This run uses the IHP SG13G2 PDK with a modified .lib file. The gates' delay, capacitance and power values were changed, so the results differ from those of the original IHP SG13G2. The other PDK files (.lef, .gds, wire RC) are unchanged.

**src/rtl/riscv_state_dump.sv**
```systemverilog
// riscv_state_dump: streams the register file (x0..x(NREG-1)) and then the
// data memory words out over a valid/ready beat interface on a start pulse.
// Optional feature macro: DUMP_MEM_EN. When defined, the memory walk
// (MEM_REQ/MEM_CAP) is built. When undefined, the last register beat
// carries dout_last and dm_re/dm_raddr are tied to 0.
module riscv_state_dump #(
  parameter int XLEN       = 32,
  parameter int NREG       = 32,
  parameter int DMEM_WORDS = 1024,
  parameter int DM_AW      = 10
) (
  input  logic             clk1,
  input  logic             rst,
  input  logic             start,
  output logic [4:0]       rf_raddr,
  input  logic [XLEN-1:0]  rf_rdata,
  output logic             dm_re,
  output logic [DM_AW-1:0] dm_raddr,
  input  logic [XLEN-1:0]  dm_rdata,
  output logic             dout_valid,
  input  logic             dout_ready,
  output logic [XLEN-1:0]  dout_data,
  output logic             dout_tag,
  output logic             dout_last,
  output logic             busy,
  output logic             done
);

  // idx walks both register indices (5 bits) and memory word addresses
  localparam int IW = (DM_AW > 5) ? DM_AW : 5;

  typedef enum logic [2:0] {
    S_IDLE,
    S_REG,
    S_MEM_REQ,
    S_MEM_CAP,
    S_DRAIN,
    S_DONE
  } state_t;

  state_t        state;
  logic [IW-1:0] idx;
  logic          load_ok;
  logic          accept;

  assign load_ok = !dout_valid || dout_ready;
  assign accept  = dout_valid && dout_ready;

  // Read-address decode: register address only while walking the register file
  always_comb begin
    rf_raddr = '0;
    if (state == S_REG) rf_raddr = idx[4:0];
  end

`ifdef DUMP_MEM_EN
  // Memory read strobe is a pure state decode, so it lasts exactly one cycle
  always_comb begin
    dm_re    = (state == S_MEM_REQ);
    dm_raddr = idx[DM_AW-1:0];
  end
`else
  logic unused_mem;
  assign unused_mem = ^{dm_rdata, 32'(DMEM_WORDS)};

  // Memory walk not built: read port held inactive
  always_comb begin
    dm_re    = 1'b0;
    dm_raddr = '0;
  end
`endif

  // Dump sequencer with registered beat, busy and done outputs
  always_ff @(posedge clk1) begin
    if (rst) begin
      state      <= S_IDLE;
      idx        <= '0;
      dout_valid <= 1'b0;
      dout_data  <= '0;
      dout_tag   <= 1'b0;
      dout_last  <= 1'b0;
      busy       <= 1'b0;
      done       <= 1'b0;
    end else begin
      done <= 1'b0;
      // A handshake retires the beat; a same-cycle load below overrides this
      if (accept) dout_valid <= 1'b0;

      case (state)
        S_IDLE: begin
          if (start) begin
            state <= S_REG;
            idx   <= '0;
            busy  <= 1'b1;
          end
        end

        S_REG: begin
          if (load_ok) begin
            dout_valid <= 1'b1;
            dout_data  <= rf_rdata;
            dout_tag   <= 1'b0;
            dout_last  <= 1'b0;
            if (idx == IW'(NREG - 1)) begin
`ifdef DUMP_MEM_EN
              state <= S_MEM_REQ;
              idx   <= '0;
`else
              dout_last <= 1'b1;
              state     <= S_DRAIN;
`endif
            end else begin
              idx <= idx + IW'(1);
            end
          end
        end

`ifdef DUMP_MEM_EN
        S_MEM_REQ: begin
          state <= S_MEM_CAP;
        end

        S_MEM_CAP: begin
          if (load_ok) begin
            dout_valid <= 1'b1;
            dout_data  <= dm_rdata;
            dout_tag   <= 1'b1;
            if (idx == IW'(DMEM_WORDS - 1)) begin
              dout_last <= 1'b1;
              state     <= S_DRAIN;
            end else begin
              dout_last <= 1'b0;
              idx       <= idx + IW'(1);
              state     <= S_MEM_REQ;
            end
          end
        end
`endif

        S_DRAIN: begin
          if (accept) begin
            state <= S_DONE;
            done  <= 1'b1;
            busy  <= 1'b0;
          end
        end

        S_DONE: begin
          state <= S_IDLE;
        end

        default: begin
          state <= S_IDLE;
        end
      endcase
    end
  end

endmodule

```
**config.mk**
```make
export PLATFORM = ihp-sg13g2
export DESIGN_NAME = riscv_state_dump
export DESIGN_NICKNAME = d
export VERILOG_FILES = /design/src/rtl/riscv_state_dump.sv
export SDC_FILE = /design/constraint.sdc
export NUM_CORES = 1
export LEC_CHECK = 0
export BUFFER_PORTS_ARGS = -buffer_cell sg13g2_buf_2
export CORE_MARGIN = 20
export CORE_UTILIZATION = 48
export CTS_BUF_LIST = sg13g2_buf_8
export CTS_CLUSTER_DIAMETER = 120
export DETAILED_ROUTE_END_ITERATION = 8
export LIB_FILES = /design/modified/sg13g2_stdcell_typ_1p20V_25C.lib
export PLACE_DENSITY = 0.83
export SYNTH_ARGS = -nofsm -noshare
export SYNTH_HDL_FRONTEND = slang
export SYNTH_SLANG_ARGS = --single-unit
```
**constraint.sdc**
```tcl
create_clock -name clk1 -period 1.15 [get_ports clk1]
set_clock_uncertainty 0.1 [all_clocks]
set_input_delay 0.115 -clock clk1 [delete_from_list [all_inputs] [get_ports clk1]]
set_output_delay 0.115 -clock clk1 [all_outputs]
set_load 0.01 [all_outputs]
```
**ihp-sg13g2_excerpts/config.mk**
```make
# From ihp-sg13g2/config.mk (excerpt)
# The design's config.mk overrides what is set with ?=.
export DONT_USE_CELLS += \
sg13g2_lgcp_1 \
sg13g2_sighold \
sg13g2_slgcp_1 \
sg13g2_dfrbp_2
export CORE_MARGIN ?= 17.5
export PLACE_DENSITY ?= 0.65
export MIN_ROUTING_LAYER    ?= Metal2
export MAX_ROUTING_LAYER    ?= Metal5
```
**ihp-sg13g2_excerpts/tech.lef**
```lef
# From ihp-sg13g2/lef/sg13g2_tech.lef (excerpt)
LAYER Metal1
  TYPE ROUTING ;
  DIRECTION HORIZONTAL ;
  PITCH 0.42 ;
  WIDTH 0.16 ;
END Metal1
LAYER Metal2
  TYPE ROUTING ;
  DIRECTION VERTICAL ;
  PITCH 0.48 ;
  WIDTH 0.20 ;
END Metal2
LAYER Metal3
  TYPE ROUTING ;
  DIRECTION HORIZONTAL ;
  PITCH 0.42 ;
  WIDTH 0.20 ;
END Metal3
LAYER Metal4
  TYPE ROUTING ;
  DIRECTION VERTICAL ;
  PITCH 0.48 ;
  WIDTH 0.20 ;
END Metal4
LAYER Metal5
  TYPE ROUTING ;
  DIRECTION HORIZONTAL ;
  PITCH 0.42 ;
  WIDTH 0.20 ;
END Metal5
# From ihp-sg13g2/lef/sg13g2_stdcell.lef (excerpt)
SITE CoreSite
  CLASS CORE ;
  SIZE 0.48 BY 3.78 ;
END CoreSite
```
**ihp-sg13g2_excerpts/setRC.tcl**
```tcl
# From ihp-sg13g2/setRC.tcl (excerpt)
# kohm/um and pF/um, for estimates until the routed wires are extracted.
set_layer_rc -layer Metal2 -resistance 2.53519E-03 -capacitance 1.69121E-04
set_layer_rc -layer Metal3 -resistance 1.54329E-03 -capacitance 1.82832E-04
set_layer_rc -layer Metal4 -resistance 6.31424E-04 -capacitance 1.66454E-04
set_layer_rc -layer Metal5 -resistance 6.84051E-04 -capacitance 8.57431E-05
set_wire_rc -signal -resistance 2.07259E-03 -capacitance 1.73072E-04
set_wire_rc -clock -resistance 2.48603E-03 -capacitance 1.44812E-04
```
**ihp-sg13g2_excerpts/modified/cells.lib**
```liberty
/* Modified .lib (not the original IHP SG13G2 values) */
/* An excerpt, not the whole library; the values are the modified ones that the flow read. It holds,
   for a selection of cell families, the type with the most total area after synthesis of run 1. It
   also covers part of the worst setup path after layout of run 1. Delay tables are given for some
   arcs of that path, cut to the rows and columns near its slews and loads. The other tables are
   samples, cut to their first index points. Other cells, attributes and tables are omitted. */
/* /design/modified/sg13g2_stdcell_typ_1p20V_25C.lib (modified) */
library (sg13g2_stdcell_typ_1p20V_25C) {
  delay_model : table_lookup;
  capacitive_load_unit (1,pf);
  leakage_power_unit : "1pW";
  time_unit : "1ns";
  voltage_unit : "1V";
  input_threshold_pct_fall : 50;
  input_threshold_pct_rise : 50;
  nom_voltage : 1.2;
  output_threshold_pct_fall : 50;
  output_threshold_pct_rise : 50;
  slew_lower_threshold_pct_fall : 20;
  slew_lower_threshold_pct_rise : 20;
  slew_upper_threshold_pct_fall : 80;
  slew_upper_threshold_pct_rise : 80;
  power_lut_template (POWER_7x7ds1) {
    variable_1 : input_transition_time;
    variable_2 : total_output_net_capacitance;
  }
  lu_table_template (TIMING_DELAY_7x7ds1) {
    variable_1 : input_net_transition;
    variable_2 : total_output_net_capacitance;
  }
  power_lut_template (passive_POWER_7x1ds1) {
    variable_1 : input_transition_time;
  }
  cell (sg13g2_a21oi_1) {
    area : 9.072;
    cell_leakage_power : 46.9356;
    pin (Y) {
      direction : "output";
      function : "!((A1*A2)+B1)";
      timing () {
        related_pin : "A2";
        timing_sense : negative_unate;
        timing_type : combinational;
        cell_rise (TIMING_DELAY_7x7ds1) {
          index_1 ("0.0186, 0.0966");
          index_2 ("0.001, 0.0234");
          values ( \
            "0.0461542, 0.156619", \
            "0.0698246, 0.184495" \
          );
        }
      }
      internal_power () {
        related_pin : "B1";
        rise_power (POWER_7x7ds1) {
          index_1 ("0.0186, 0.0966");
          index_2 ("0.001, 0.0234");
          values ( \
            "0.00306464, 0.00367611", \
            "0.00298341, 0.00333601" \
          );
        }
      }
    }
    pin (A1) {
      direction : "input";
      capacitance : 0.0029235;
    }
    pin (A2) {
      direction : "input";
      capacitance : 0.00295801;
    }
    pin (B1) {
      direction : "input";
      capacitance : 0.00279194;
    }
  }
  cell (sg13g2_and2_1) {
    area : 9.072;
    cell_leakage_power : 50.9157;
    pin (X) {
      direction : "output";
      function : "(A*B)";
    }
    pin (A) {
      direction : "input";
      capacitance : 0.00177979;
    }
    pin (B) {
      direction : "input";
      capacitance : 0.00177528;
    }
  }
  cell (sg13g2_and4_1) {
    area : 14.5152;
    pin (X) {
      direction : "output";
      function : "(A*B*C*D)";
      timing () {
        related_pin : "D";
        timing_sense : positive_unate;
        timing_type : combinational;
        cell_rise (TIMING_DELAY_7x7ds1) {
          index_1 ("0.0186, 0.0966");
          index_2 ("0.001, 0.0234");
          values ( \
            "0.128495, 0.204714", \
            "0.154209, 0.23078" \
          );
        }
      }
    }
    pin (A) {
      direction : "input";
      capacitance : 0.00165884;
    }
    pin (B) {
      direction : "input";
      capacitance : 0.00174705;
    }
    pin (C) {
      direction : "input";
      capacitance : 0.00174383;
    }
    pin (D) {
      direction : "input";
      capacitance : 0.0017494;
    }
  }
  cell (sg13g2_buf_1) {
    area : 7.2576;
    cell_leakage_power : 49.6426;
    pin (X) {
      direction : "output";
      function : "A";
      timing () {
        related_pin : "A";
        timing_sense : positive_unate;
        timing_type : combinational;
        cell_rise (TIMING_DELAY_7x7ds1) {
          index_1 ("0.0186, 0.0966, 0.174");
          index_2 ("0.001, 0.0234");
          values ( \
            "0.0422458, 0.0980178", \
            "0.0705282, 0.126844", \
            "0.0882198, 0.145162" \
          );
        }
      }
    }
    pin (A) {
      direction : "input";
      capacitance : 0.00219549;
    }
  }
  cell (sg13g2_dfrbpq_1) {
    area : 48.9888;
    cell_leakage_power : 183.786;
    pin (Q) {
      direction : "output";
      function : "IQ";
      timing () {
        related_pin : "CLK";
        timing_sense : non_unate;
        timing_type : rising_edge;
        cell_rise (TIMING_DELAY_7x7ds1) {
          index_1 ("0.0186, 0.0966");
          index_2 ("0.001, 0.0234");
          values ( \
            "0.179759, 0.254789", \
            "0.222965, 0.298657" \
          );
        }
      }
    }
    pin (CLK) {
      direction : "input";
      capacitance : 0.00202187;
      internal_power () {
        rise_power (passive_POWER_7x1ds1) {
          index_1 ("0.0186, 0.0966, 0.174");
          values ( \
            "0.0129248, 0.0124728, 0.0125037" \
          );
        }
      }
    }
    pin (D) {
      direction : "input";
      capacitance : 0.00103632;
    }
    pin (RESET_B) {
      direction : "input";
      capacitance : 0.00371326;
    }
    ff (IQ,IQN) {
      clear : "RESET_B'";
      clocked_on : "CLK";
      next_state : "D";
    }
  }
  cell (sg13g2_inv_1) {
    area : 5.4432;
    cell_leakage_power : 35.2818;
    pin (Y) {
      direction : "output";
      function : "!(A)";
      timing () {
        related_pin : "A";
        timing_sense : negative_unate;
        timing_type : combinational;
        cell_rise (TIMING_DELAY_7x7ds1) {
          index_1 ("0.0186, 0.0966");
          index_2 ("0.001, 0.0234, 0.039");
          values ( \
            "0.0250889, 0.103574, 0.156327", \
            "0.0485967, 0.155402, 0.210257" \
          );
        }
      }
    }
    pin (A) {
      direction : "input";
      capacitance : 0.00252336;
    }
  }
  cell (sg13g2_mux2_1) {
    area : 18.144;
    cell_leakage_power : 172.437;
    pin (X) {
      direction : "output";
      function : "(!S*A0)+(S*A1)";
      timing () {
        related_pin : "A0";
        timing_sense : positive_unate;
        timing_type : combinational;
        cell_rise (TIMING_DELAY_7x7ds1) {
          index_1 ("0.0186, 0.0966");
          index_2 ("0.001, 0.0234, 0.039");
          values ( \
            "0.0583219, 0.110455, 0.143224", \
            "0.0845385, 0.136917, 0.169757" \
          );
        }
      }
    }
    pin (A0) {
      direction : "input";
      capacitance : 0.00250249;
    }
    pin (A1) {
      direction : "input";
      capacitance : 0.00259615;
    }
    pin (S) {
      direction : "input";
      capacitance : 0.00454528;
    }
  }
  cell (sg13g2_nand2_1) {
    area : 7.2576;
    cell_leakage_power : 33.3107;
    pin (Y) {
      direction : "output";
      function : "!(A*B)";
      timing () {
        related_pin : "B";
        timing_sense : negative_unate;
        timing_type : combinational;
        cell_fall (TIMING_DELAY_7x7ds1) {
          index_1 ("0.0186, 0.0966, 0.174");
          index_2 ("0.001, 0.0234, 0.039");
          values ( \
            "0.0262957, 0.0961313, 0.143894", \
            "0.0447708, 0.123795, 0.172146", \
            "0.0554784, 0.147269, 0.198001" \
          );
        }
      }
      internal_power () {
        related_pin : "B";
        rise_power (POWER_7x7ds1) {
          index_1 ("0.0186, 0.0966");
          index_2 ("0.001, 0.0234, 0.039");
          values ( \
            "0.00329922, 0.00354876, 0.00350701", \
            "0.0030412, 0.00331852, 0.00332731" \
          );
        }
      }
    }
    pin (A) {
      direction : "input";
      capacitance : 0.00277049;
    }
    pin (B) {
      direction : "input";
      capacitance : 0.002859;
    }
  }
  cell (sg13g2_nor2_1) {
    area : 7.2576;
    cell_leakage_power : 37.3156;
    pin (Y) {
      direction : "output";
      function : "!(A+B)";
    }
    pin (A) {
      direction : "input";
      capacitance : 0.00294946;
    }
    pin (B) {
      direction : "input";
      capacitance : 0.00283149;
    }
  }
  cell (sg13g2_nor2b_2) {
    area : 12.7008;
    pin (Y) {
      direction : "output";
      function : "!(A+!B_N)";
      timing () {
        related_pin : "B_N";
        timing_sense : positive_unate;
        timing_type : combinational;
        cell_rise (TIMING_DELAY_7x7ds1) {
          index_1 ("0.0186, 0.0966, 0.174");
          index_2 ("0.001, 0.0468");
          values ( \
            "0.0683449, 0.186164", \
            "0.101428, 0.21935", \
            "0.123392, 0.242004" \
          );
        }
      }
    }
    pin (A) {
      direction : "input";
      capacitance : 0.0055015;
    }
    pin (B_N) {
      direction : "input";
      capacitance : 0.00260006;
    }
  }
  cell (sg13g2_o21ai_1) {
    area : 9.072;
    cell_leakage_power : 94.98;
    pin (Y) {
      direction : "output";
      function : "!((A1+A2)*B1)";
      timing () {
        related_pin : "A1";
        timing_sense : negative_unate;
        timing_type : combinational;
        cell_rise (TIMING_DELAY_7x7ds1) {
          index_1 ("0.0186, 0.0966");
          index_2 ("0.001, 0.0234, 0.039");
          values ( \
            "0.0842203, 0.28177, 0.41704", \
            "0.120139, 0.3226, 0.458227" \
          );
        }
      }
    }
    pin (A1) {
      direction : "input";
      capacitance : 0.0034727;
    }
    pin (A2) {
      direction : "input";
      capacitance : 0.00344082;
    }
    pin (B1) {
      direction : "input";
      capacitance : 0.00330592;
    }
  }
  cell (sg13g2_tiehi) {
    area : 7.2576;
    cell_leakage_power : 42.9689;
    pin (L_HI) {
      direction : "output";
      function : "1";
    }
  }
  cell (sg13g2_xnor2_1) {
    area : 14.5152;
    cell_leakage_power : 75.9591;
    pin (Y) {
      direction : "output";
      function : "!(A^B)";
      timing () {
        related_pin : "A";
        timing_sense : non_unate;
        timing_type : combinational;
        cell_rise (TIMING_DELAY_7x7ds1) {
          index_1 ("0.0186, 0.0966, 0.174");
          index_2 ("0.001, 0.0234");
          values ( \
            "0.0462367, 0.158453", \
            "0.0696471, 0.185796", \
            "0.0841901, 0.209412" \
          );
        }
      }
    }
    pin (A) {
      direction : "input";
      capacitance : 0.0053407;
    }
    pin (B) {
      direction : "input";
      capacitance : 0.00483389;
    }
  }
}
```
The following results are with the modified .lib, not the original.
# ---- The excerpt's cells in the synthesized netlist of run 1
# lib_cell count area_um2
set synth_cell_usage {}
lappend synth_cell_usage {dfrbpq_1 48 2351.5}
lappend synth_cell_usage {nand2_1 72 522.5}
lappend synth_cell_usage {a21oi_1 37 335.7}
lappend synth_cell_usage {buf_1 20 145.2}
lappend synth_cell_usage {nor2_1 10 72.6}
lappend synth_cell_usage {and2_1 7 63.5}
lappend synth_cell_usage {xnor2_1 4 58.1}
lappend synth_cell_usage {and4_1 3 43.5}
lappend synth_cell_usage {inv_1 5 27.2}
lappend synth_cell_usage {nor2b_2 2 25.4}
lappend synth_cell_usage {mux2_1 1 18.1}
lappend synth_cell_usage {o21ai_1 1 9.1}
lappend synth_cell_usage {tiehi 1 7.3}
lappend synth_cell_usage {{types not in the excerpt (14)} 32 328.3}
lappend synth_cell_usage {total 243 4007.9}

# ---- Worst setup path after layout of run 1, arc by arc
# Loads are pin plus wire capacitance. Wire resistance can move a delay away from a plain table lookup.
dict set report layout_path_start {
  path_kind {register -> register}
  launch_clock_arrival_ns 0.1396
}
# lib_cell arc edges wire_delay_in_ns input_slew_ns load_cap_pF arc_delay_ns t_out_ns
set layout_arcs {}
lappend layout_arcs {dfrbpq_1 CLK->Q rise->rise 0.0000 0.0225 0.0138 0.2246 0.3642}
lappend layout_arcs {and4_1 D->X rise->rise 0.0002 0.0741 0.0149 0.1940 0.5583}
lappend layout_arcs {and4_1 D->X rise->rise 0.0002 0.0764 0.0184 0.2070 0.7655}
lappend layout_arcs {nor2b_2 B_N->Y rise->rise 0.0002 0.0903 0.0071 0.1145 0.8801}
lappend layout_arcs {nand2_1 B->Y rise->fall 0.0000 0.0427 0.0033 0.0396 0.9197}
lappend layout_arcs {a21oi_1 A2->Y fall->rise 0.0000 0.0298 0.0031 0.0600 0.9797}
dict set report layout_path_end {
  arrival_time_ns 0.9797
  t_required_ns 1.0417
  setup_slack_ns 0.0620
}

The following results are with the modified .lib, not the original.
==> impl_metrics.env, run 1 <==
export IMPL_cell_repeated_most_along_the_worst_path="sg13g2_and4_1"
export IMPL_yosys_warnings=1
export IMPL_cp_data_arrival_time_ns=0.98
export IMPL_setup_total_negative_slack_ns=0
export IMPL_timing_critical_path_required_ns=1.04
export IMPL_hold_class="input port to flip-flop"
export IMPL_first_pass_grt_wire_length_microns=12400
export IMPL_cts_setup_buffers=0
export IMPL_worst_r2r_setup_slack_ns=0.06
export IMPL_initial_antenna_violation_count=0
export IMPL_switching_share_pct=11.8
export IMPL_floorplan_core_area_sq_mm=0.00793
export IMPL_power_leakage_nw=117
export IMPL_power_internal_mw=3.92
export IMPL_drt_drc_violations_left=0
export IMPL_path_class="flip-flop to flip-flop"
export IMPL_max_cap_violations=0
export IMPL_via_per_inst=4.98
export IMPL_cp_start_kind="flip-flop"
export IMPL_pwr_share_clk_pct=29.4
export IMPL_ioPinCount=121
export IMPL_slowest_delay_ns=0.22
export IMPL_cp_slowest_cell="sg13g2_dfrbpq_1"
export IMPL_tapCellCount=0
export IMPL_finalWirelength_microns=8250
export IMPL_cts_root_buffer_cell="sg13g2_buf_8"
export IMPL_power_frac_comb_pct=8.1
export IMPL_timing_final_crit_period_ns=1.09
export IMPL_synthesis_to_layout_area_growth_pct=32.8
export IMPL_die_w_microns=131
export IMPL_slew_of_the_pin_with_the_lowest_slew_margin_ns=0.172
export IMPL_filler_cell_count=419
export IMPL_largest_net_degree_at_the_start_of_global_routing=9
export IMPL_timing_hold_violations_final=0
export IMPL_grt_pass1_vias=1926
export IMPL_synth_ff_latch_count=48
export IMPL_antenna_cells_inserted=0
export IMPL_grt_remaining_overflow=0
export IMPL_hpwlAfterDp_microns=6700
export IMPL_synth_seq_area_share_pct=58.7
export IMPL_drive_above_1_share_pct=25.3
export IMPL_final_area_sq_mm=0.00532
export IMPL_critical_path_cell_list="and4_1, and4_1, nor2b_2, nand2_1, a21oi_1"
export IMPL_critPathCaptureType="flip-flop"
export IMPL_power_net_switching_uw=524
export IMPL_routed_wire_length_per_instance_microns=21.5
export IMPL_peakVddDrop_v=0.0124
export IMPL_p_total_mw=4.44
export IMPL_chipHeight_microns=131
export IMPL_whs_ns=0.0190
export IMPL_cts_buffer_depth=2
export IMPL_port_buffers=76
export IMPL_slew_viol_final=0
export IMPL_cts_inserted_buffers=9
export IMPL_initial_core_utilization_pct=50.5
export IMPL_detailed_place_area_sq_mm=0.00511
export IMPL_outcome="complete, no violations"
export IMPL_first_iter_violations=79
export IMPL_synth_cell_area_sq_mm=0.00401
export IMPL_cts_tree="done"
export IMPL_finalCritPeriodShare_pct=94.6
export IMPL_yosysUniqueCellTypes=27
export IMPL_htree_num_levels=3
export IMPL_worst_case_setup_slack_after_placement_ns=0.0761
export IMPL_critical_path_top_delay_family="simple AND/OR/NAND/NOR gates"
export IMPL_grt_util_all_layers_pct=6.61
export IMPL_drt_pass1_iterations=4
export IMPL_synthCells=243
export IMPL_power_per_cell_area_mw_per_mm2=835
export IMPL_clkTransAtPathRegs_ns=0.02
export IMPL_postRouteAntennaNets=0
export IMPL_dr_total_vias=1909
export IMPL_finalWeightedCongestion=0.524
export IMPL_clock_sinks=48
export IMPL_grt_setup_unrepaired="no"
export IMPL_timing_fmax_ghz=0.919
export IMPL_crit_path_max_fanout=5
export IMPL_worst_slack_ns=0.0620
export IMPL_fanout_violations=0
export IMPL_seq_power_share_pct=62.5
export IMPL_timing_slew_headroom_pct=93.1
export IMPL_die_footprint_sq_mm=0.0173
export IMPL_fin_nets=453
export IMPL_crit_buf_inv=0
export IMPL_finalSetupViolations=0
export IMPL_clk_insertion_delay_late_ns=0.14
export IMPL_synth_area_per_cell_sq_um=16.5
export IMPL_placement_rows=23
## area by class of cell
cell class,instances,area (sq um),share of cell area (%)
multi-input combinational,163,1420,26.8
sequential,48,2350,44.2
tie,60,435,8.18
clock buffer,9,212,3.99
inverter,5,27.2,0.511
timing repair buffer,98,871,16.4
## logic make-up after synthesis
kind of cell / count (synthesis) / synth area share, %
xor gates and xnor gates: 6 / 2.17
AOI/OAI and AO/OA: 42 / 9.78
DFF: 48 / 58.7
and+or+nand+nor: 114 / 23.1
muxes: 1 / 0.453
buffers and inverters: 30 / 5.43
other: 2 / 0.362
## state kept, by name, summed over array words and instances, names as in the netlist
| signal | flops |
|---|---|
| busy | 1 |
| done | 1 |
| dout_data | 32 |
| dout_last | 1 |
| dout_valid | 1 |
| idx | 10 |
| state | 2 |
## what timing repair did
item	in CTS	in global routing
endpoints found under the setup margin	0	2
hold buffers	0	0
resized for setup	0	1
## cell usage in the layout, fill, tap and decap left out, types with 2 or more instances in the layout
cell type	instances
sg13g2_nor2b_1	2
sg13g2_dfrbpq_1	48
sg13g2_a21oi_1	37
sg13g2_buf_4	2
sg13g2_buf_2	80
sg13g2_nand2b_1	3
sg13g2_nor2_1	10
sg13g2_nor4_1	3
sg13g2_and4_1	3
sg13g2_inv_1	5
sg13g2_tielo	12
sg13g2_nand2_1	72
sg13g2_xor2_1	2
sg13g2_nor3_1	4
sg13g2_nor2_2	3
sg13g2_nor2b_2	2
sg13g2_buf_1	16
sg13g2_buf_8	9
sg13g2_xnor2_1	4
sg13g2_and2_1	7
sg13g2_a22oi_1	3
sg13g2_tiehi	48
sg13g2_nand3_1	2
## per-layer routing
| layer | share of wire (%) | global-route usage [%] | up-vias | routed length, microns |
|---|---|---|---|---|
| Metal2 | 56 | 17.4 | 830 | 4590 |
| Metal4 | 1.7 | 0.108 | 2 | 137 |
| Metal5 | 0.085 | 0 | - | 7 |
| Metal1 | - | - | 1044 | - |
| Metal3 | 43 | 9.92 | 33 | 3510 |
## Yosys cell counts
master / instances / area (sq um)
sg13g2_nand2_1: 72 / 523
sg13g2_dfrbpq_1: 48 / 2350
sg13g2_a21oi_1: 37 / 336
sg13g2_buf_1: 20 / 145
sg13g2_nor2_1: 10 / 72.6
sg13g2_and2_1: 7 / 63.5
sg13g2_buf_2: 5 / 45.4
sg13g2_inv_1: 5 / 27.2
sg13g2_nor3_1: 4 / 36.3
sg13g2_xnor2_1: 4 / 58.1
sg13g2_a22oi_1: 3 / 32.5
sg13g2_and4_1: 3 / 43.5
sg13g2_nand2b_1: 3 / 27.2
sg13g2_nor2_2: 3 / 32.7
sg13g2_nor4_1: 3 / 32.7
sg13g2_nand3_1: 2 / 18.1
sg13g2_nor2b_1: 2 / 18.1
sg13g2_nor2b_2: 2 / 25.4
sg13g2_xor2_1: 2 / 29.0
sg13g2_a221oi_1: 1 / 14.5
sg13g2_mux2_1: 1 / 18.1
sg13g2_nand2_2: 1 / 10.9
sg13g2_nand3b_1: 1 / 12.7
sg13g2_nand4_1: 1 / 10.9
sg13g2_o21ai_1: 1 / 9.07
sg13g2_tiehi: 1 / 7.26
sg13g2_tielo: 1 / 7.26
## path summary, 6_finish.rpt
check | to | startpoint | depth (start not counted)
setup reg to reg | idx[5]$_SDFFE_PP0P_ | idx[2]$_SDFFE_PP0P_ | 5
setup / recovery | idx[5]$_SDFFE_PP0P_ | idx[2]$_SDFFE_PP0P_ | 5
hold reg to reg | dout_data[30]$_SDFFE_PP0P_ | dout_data[30]$_SDFFE_PP0P_ | 2
hold / removal | dout_data[8]$_SDFFE_PP0P_ | rf_rdata[8] | 3
## power groups by stage
stage	logic, mW	clock network [mW]	registers, mW
after floorplan	0.163	0	2.81
after global placement	0.350	0	2.79
after detailed placement	0.356	0	2.79
after CTS	0.357	1.33	2.78
after global routing	0.392	1.38	2.78
final	0.358	1.31	2.78
## through the flow
step                cells  utilization (%)
floorplan             301                -
global placement      374             64.4
detailed placement    374             64.4
CTS                   383             67.1
global route          383             67.1
finish                383             67.1
## worst reg2reg max path: stages (launching register included)
cell and delay (ns):
sg13g2_dfrbpq_1 0.22, sg13g2_and4_1 0.19, sg13g2_and4_1 0.21, sg13g2_nor2b_2 0.11, sg13g2_nand2_1 0.04, sg13g2_a21oi_1 0.06
No activity file was read; power rests on OpenSTA's default activity.
==> inputs of run 2 (changes only) <==
--- a/config.mk
+++ b/config.mk
@@ -6,13 +6,15 @@
 export NUM_CORES = 1
 export LEC_CHECK = 0
 export BUFFER_PORTS_ARGS = -buffer_cell sg13g2_buf_2
+export CELL_PAD_IN_SITES_DETAIL_PLACEMENT = 1
+export CELL_PAD_IN_SITES_GLOBAL_PLACEMENT = 2
 export CORE_MARGIN = 20
-export CORE_UTILIZATION = 48
+export CORE_UTILIZATION = 29
 export CTS_BUF_LIST = sg13g2_buf_8
 export CTS_CLUSTER_DIAMETER = 120
 export DETAILED_ROUTE_END_ITERATION = 8
 export LIB_FILES = /design/modified/sg13g2_stdcell_typ_1p20V_25C.lib
-export PLACE_DENSITY = 0.83
+export PLACE_DENSITY_LB_ADDON = 0.1
 export SYNTH_ARGS = -nofsm -noshare
 export SYNTH_HDL_FRONTEND = slang
 export SYNTH_SLANG_ARGS = --single-unit
The following results are with the modified .lib, not the original.
==> impl_metrics.env, run 2 (synthesis results as in run 1) <==
export IMPL_fin_nets=459
export IMPL_grt_pass1_vias=2085
export IMPL_power_per_cell_area_mw_per_mm2=831
export IMPL_finalWirelength_microns=9020
export IMPL_timing_hold_violations_final=0
export IMPL_metal3_wirelength_microns=4020
export IMPL_outcome="complete, no violations"
export IMPL_peakVddDrop_v=0.0161
export IMPL_floorplan_core_area_sq_mm=0.0133
export IMPL_antenna_cells_inserted=0
export IMPL_postCtsResizedCells=0
export IMPL_dr_total_vias=1825
export IMPL_setup_total_negative_slack_ns=0
export IMPL_critical_path_cell_list="and4_1, and4_2, nand3_1, xor2_1, nor2_2"
export IMPL_grt_remaining_overflow=0
export IMPL_hold_class="input port to flip-flop"
export IMPL_slew_viol_final=0
export IMPL_synthesis_to_layout_area_growth_pct=34.0
export IMPL_cp_start_kind="flip-flop"
export IMPL_ioPinCount=121
export IMPL_timing_critical_path_required_ns=1.05
export IMPL_via_per_inst=4.69
export IMPL_finalWeightedCongestion=0.505
export IMPL_chipHeight_microns=158
export IMPL_cts_setup_buffers=0
export IMPL_grt_util_all_layers_pct=5.14
export IMPL_slew_of_the_pin_with_the_lowest_slew_margin_ns=0.171
export IMPL_initial_antenna_violation_count=0
export IMPL_drt_drc_violations_left=0
export IMPL_die_footprint_sq_mm=0.0248
export IMPL_clock_sinks=48
export IMPL_clk_insertion_delay_late_ns=0.14
export IMPL_port_buffers=76
export IMPL_htree_num_levels=3
export IMPL_max_cap_violations=0
export IMPL_slowest_delay_ns=0.22
export IMPL_worst_case_setup_slack_after_placement_ns=0.0568
export IMPL_drive_above_1_share_pct=25.4
export IMPL_finalCritPeriodShare_pct=93.0
export IMPL_route_layer_metal2_wl_microns=4990
export IMPL_critPathCaptureType="flip-flop"
export IMPL_initial_core_utilization_pct=30.2
export IMPL_register_bank_with_the_most_flops="dout_data"
export IMPL_mostFrequentLayoutCell="sg13g2_buf_2"
export IMPL_postRouteAntennaNets=0
export IMPL_finalSetupViolations=0
export IMPL_timing_final_crit_period_ns=1.07
export IMPL_largest_net_degree_at_the_start_of_global_routing=9
export IMPL_first_pass_grt_wire_length_microns=13900
export IMPL_biggest_regs="dout_data (32), idx (10), state (2)"
export IMPL_drt_pass1_iterations=4
export IMPL_placement_rows=30
export IMPL_routed_wire_length_per_instance_microns=23.2
export IMPL_first_iter_violations=72
export IMPL_largest_register_ff_count=32
export IMPL_worst_slack_ns=0.0808
export IMPL_fanout_violations=0
export IMPL_power_leakage_nw=333
export IMPL_cts_hold_buffers_added=0
export IMPL_metal4RoutedLength_microns=16
export IMPL_cp_slowest_cell="sg13g2_dfrbpq_1"
export IMPL_crit_path_max_fanout=5
export IMPL_cts_buffer_depth=2
export IMPL_path_class="flip-flop to flip-flop"
export IMPL_die_w_microns=158
export IMPL_grt_setup_unrepaired="no"
export IMPL_tapCellCount=0
export IMPL_cts_tree="done"
export IMPL_timing_fmax_ghz=0.935
export IMPL_hpwlAfterDp_microns=7400
export IMPL_cts_root_buffer_cell="sg13g2_buf_8"
export IMPL_cts_inserted_buffers=9
export IMPL_timing_slew_headroom_pct=93.2
export IMPL_clkTransAtPathRegs_ns=0.02
export IMPL_cp_data_arrival_time_ns=0.97
export IMPL_most_common_layout_cells="81 x sg13g2_buf_2, 72 x sg13g2_nand2_1, 48 x sg13g2_dfrbpq_1, 48 x sg13g2_tiehi, 37 x sg13g2_a21oi_1"
## run 2: routing by layer
metal	vias up	GRT usage, %	share of wire (%)
Metal1	1057	-	-
Metal2	764	12.9	55
Metal3	4	8.18	45
Metal4	0	0	0.18
Metal5	-	0	0
## run 2: worst max-delay path: cells and delay by family, from the launching register on
kind,cells,cell delay (ns)
DFF,1,0.22
and+or+nand+nor,4,0.52
xor gates and xnor gates,1,0.10
## run 2: path summary, 6_finish.rpt
check | start | endpoint | slack (ns) | cells past startpoint
setup / recovery | idx[3]$_SDFFE_PP0P_ | idx[7]$_SDFFE_PP0P_ | 0.08 | 5
hold reg to reg | dout_data[27]$_SDFFE_PP0P_ | dout_data[27]$_SDFFE_PP0P_ | 0.20 | 2
setup reg to reg | idx[3]$_SDFFE_PP0P_ | idx[7]$_SDFFE_PP0P_ | 0.08 | 5
hold / removal | rf_rdata[17] | dout_data[17]$_SDFFE_PP0P_ | 0.02 | 3
## run 2: cell type report
class	instances	area, sq um
fillers	999	7910
flip-flops and latches	48	2350
multi-input cells	163	1430
repair buffers	104	918
tie cells	60	435
clock buffers	9	212
inverters	5	27.2
## run 2: metrics by stage
step | cell area, sq um | power (mW) | hold slack, ns | util [%] | std cells
3_3_place_gp | 5160 | 3.16 | 0.162 | 38.8 | 380
2_1_floorplan | 4430 | 2.97 | 0.109 | - | 301
6_report | 5370 | 4.47 | 0.0177 | 40.5 | 389
3_5_place_dp | 5160 | 3.17 | 0.165 | 38.8 | 380
5_1_grt | 5370 | 4.61 | 0.00799 | 40.5 | 389
4_1_cts | 5370 | 4.51 | 0.00611 | 40.4 | 389
## run 2: where the power goes
group,internal [mW],total (mW),switching [mW]
Sequential,2.75,2.78,0.0205
Combinational,0.204,0.365,0.162
Clock,0.966,1.33,0.360
==> inputs of run 3 (changes only) <==
--- a/config.mk
+++ b/config.mk
@@ -5,14 +5,15 @@
 export SDC_FILE = /design/constraint.sdc
 export NUM_CORES = 1
 export LEC_CHECK = 0
-export BUFFER_PORTS_ARGS = -buffer_cell sg13g2_buf_2
 export CELL_PAD_IN_SITES_DETAIL_PLACEMENT = 1
 export CELL_PAD_IN_SITES_GLOBAL_PLACEMENT = 2
 export CORE_MARGIN = 20
-export CORE_UTILIZATION = 29
+export CORE_UTILIZATION = 38
 export CTS_BUF_LIST = sg13g2_buf_8
 export CTS_CLUSTER_DIAMETER = 120
 export DETAILED_ROUTE_END_ITERATION = 8
+export DONT_BUFFER_PORTS = 1
+export GPL_TIMING_DRIVEN = 0
 export LIB_FILES = /design/modified/sg13g2_stdcell_typ_1p20V_25C.lib
 export PLACE_DENSITY_LB_ADDON = 0.1
 export SYNTH_ARGS = -nofsm -noshare
The following results are with the modified .lib, not the original.
==> impl_metrics.env, run 3 (synthesis results as in run 1) <==
export IMPL_outcome="complete, no violations"
export IMPL_finalWirelength_microns=8980
export IMPL_routed_wire_length_per_instance_microns=25.1
export IMPL_drt_pass1_iterations=4
export IMPL_grt_util_all_layers_pct=6.26
export IMPL_finalSetupViolations=0
export IMPL_die_w_microns=143
export IMPL_fanout_violations=0
export IMPL_seq_area_sq_mm=0.00236
export IMPL_multi_input_comb_area_sq_mm=0.00144
export IMPL_first_pass_grt_wire_length_microns=13600
export IMPL_largest_net_degree_at_the_start_of_global_routing=9
export IMPL_antenna_cells_inserted=0
export IMPL_fin_nets=428
export IMPL_cp_start_kind="flip-flop"
export IMPL_seq_power_share_pct=62.7
export IMPL_postRouteAntennaNets=0
export IMPL_worst_slack_ns=0.0601
export IMPL_first_iter_violations=45
export IMPL_critPathCaptureType="flip-flop"
export IMPL_grt_pass1_vias=1941
export IMPL_cts_root_buffer_cell="sg13g2_buf_8"
export IMPL_slew_viol_final=0
export IMPL_drive_above_1_share_pct=9.50
export IMPL_drt_drc_violations_left=0
export IMPL_clkTransAtPathRegs_ns=0.02
export IMPL_grt_setup_unrepaired="no"
export IMPL_timing_final_crit_period_ns=1.09
export IMPL_register_bank_with_the_most_flops="dout_data"
export IMPL_cts_tree="done"
export IMPL_setup_total_negative_slack_ns=0
export IMPL_pwr_share_clk_pct=29.2
export IMPL_cts_inserted_buffers=9
export IMPL_power_per_cell_area_mw_per_mm2=833
export IMPL_worst_case_setup_slack_after_placement_ns=-0.161
export IMPL_slowest_delay_ns=0.23
export IMPL_chipHeight_microns=143
export IMPL_dr_total_vias=1751
export IMPL_cts_buffer_depth=2
export IMPL_clock_sinks=48
export IMPL_cp_slowest_cell="sg13g2_dfrbpq_1"
export IMPL_crit_path_max_fanout=5
export IMPL_cp_data_arrival_time_ns=0.99
export IMPL_timing_slew_headroom_pct=92.4
export IMPL_initial_core_utilization_pct=39.9
export IMPL_hold_class="input port to flip-flop"
export IMPL_floorplan_core_area_sq_mm=0.0100
export IMPL_max_cap_violations=0
export IMPL_finalWeightedCongestion=0.526
export IMPL_grt_remaining_overflow=0
export IMPL_power_internal_mw=3.95
export IMPL_path_class="flip-flop to flip-flop"
export IMPL_timing_fmax_ghz=0.918
export IMPL_power_frac_comb_pct=8.2
export IMPL_port_buffers=0
export IMPL_hpwlAfterDp_microns=6890
export IMPL_most_common_layout_cells="72 x sg13g2_nand2_1, 48 x sg13g2_tiehi, 44 x sg13g2_dfrbpq_1"
export IMPL_switching_share_pct=11.7
export IMPL_mostFrequentLayoutCell="sg13g2_nand2_1"
export IMPL_p_total_mw=4.48
export IMPL_power_net_switching_uw=526
export IMPL_peakVddDrop_v=0.00624
export IMPL_cell_repeated_most_along_the_worst_path="sg13g2_and4_1"
export IMPL_power_leakage_nw=194
export IMPL_biggest_regs="dout_data (32), idx (10), state (2)"
export IMPL_metal4RoutedLength_microns=103
export IMPL_timing_hold_violations_final=0
export IMPL_slew_of_the_pin_with_the_lowest_slew_margin_ns=0.191
export IMPL_metal3_wirelength_microns=4060
export IMPL_crit_buf_inv=1
export IMPL_clk_insertion_delay_late_ns=0.14
export IMPL_synthesis_to_layout_area_growth_pct=34.3
export IMPL_ioPinCount=121
export IMPL_htree_num_levels=3
export IMPL_via_per_inst=4.89
export IMPL_finalCritPeriodShare_pct=94.8
export IMPL_tapCellCount=0
export IMPL_placement_rows=26
export IMPL_timing_critical_path_required_ns=1.06
export IMPL_die_footprint_sq_mm=0.0204
export IMPL_largest_register_ff_count=32
export IMPL_critical_path_cell_list="and4_1, and4_1, buf_2, nand3_1, xor2_1, nor2_2"
export IMPL_filler_cell_count=670
export IMPL_critical_path_top_delay_family="simple AND/OR/NAND/NOR gates"
export IMPL_route_layer_metal2_wl_microns=4810
export IMPL_initial_antenna_violation_count=0
==> run 3: changes by cell type in the layout (fill, tap and decap cells not counted), sizes merged <==
| cell | previous run | this run |
|---|---|---|
| buf | 113 | 49 |
| dlygate4sd3 | 0 | 33 |
==> run 3: final cells by class <==
type / instances / area share [%]
buffer: 25 / 3.81
multi-input combinational: 163 / 26.8
inverter: 5 / 0.506
clock buffer: 9 / 3.94
tie: 60 / 8.09
sequential: 48 / 43.8
timing repair buffer: 48 / 13.0
==> run 3: path summary, 6_finish.rpt <==
path                                            end  slack, ns           startpoint  depth (start not counted)
worst max-delay path            idx[7]$_SDFFE_PP0P_       0.06  idx[2]$_SDFFE_PP0P_                          6
worst min-delay path              busy$_SDFFE_PP0P_       0.03                start                          2
worst max register to register  idx[7]$_SDFFE_PP0P_       0.06  idx[2]$_SDFFE_PP0P_                          6
worst min register to register  idx[4]$_SDFFE_PP0P_       0.23  idx[4]$_SDFFE_PP0P_                          2
==> run 3: per-stage QoR <==
stage	hold slack (ns)	util, %	area, sq um	std cells
floorplan	0.109	-	4430	301
global placement	0.111	44.1	4430	301
detailed placement	0.113	44.9	4510	312
CTS	0.0331	52.7	5290	354
global route	0.0397	53.6	5380	358
finish	0.0313	53.6	5380	358
==> run 3: what timing repair did <==
item	4_1_cts	5_1_grt
endpoints found under the setup margin	29	32
resized for setup	9	13
setup buffers	0	4
gates cloned	0	0
pin swaps	0	1
hold endpoints to repair	33	0
hold buffers	33	0
==> run 3: worst register-to-register path, stage delays in order, from the launching register on <==
cell             delay [ns]
sg13g2_dfrbpq_1        0.23
sg13g2_and4_1          0.19
sg13g2_and4_1          0.15
sg13g2_buf_2           0.08
sg13g2_nand3_1         0.07
sg13g2_xor2_1          0.10
sg13g2_nor2_2          0.04
==> run 3: power groups by stage <==
| stage | clock network (mW) | logic (mW) | registers, mW |
|---|---|---|---|
| 2_1_floorplan | 0 | 0.163 | 2.81 |
| 5_1_grt | 1.40 | 0.402 | 2.81 |
| 6_report | 1.31 | 0.366 | 2.81 |
| 3_3_place_gp | 0 | 0.196 | 2.83 |
| 4_1_cts | 1.34 | 0.339 | 2.81 |
| 3_5_place_dp | 0 | 0.216 | 2.83 |
==> run 3: routing by layer <==
metal   global-route usage (%)  part of all wire, %
Metal3                    9.96                   45
Metal4                       0                  1.1
Metal2                    15.8                   54
Metal5                       0                    0
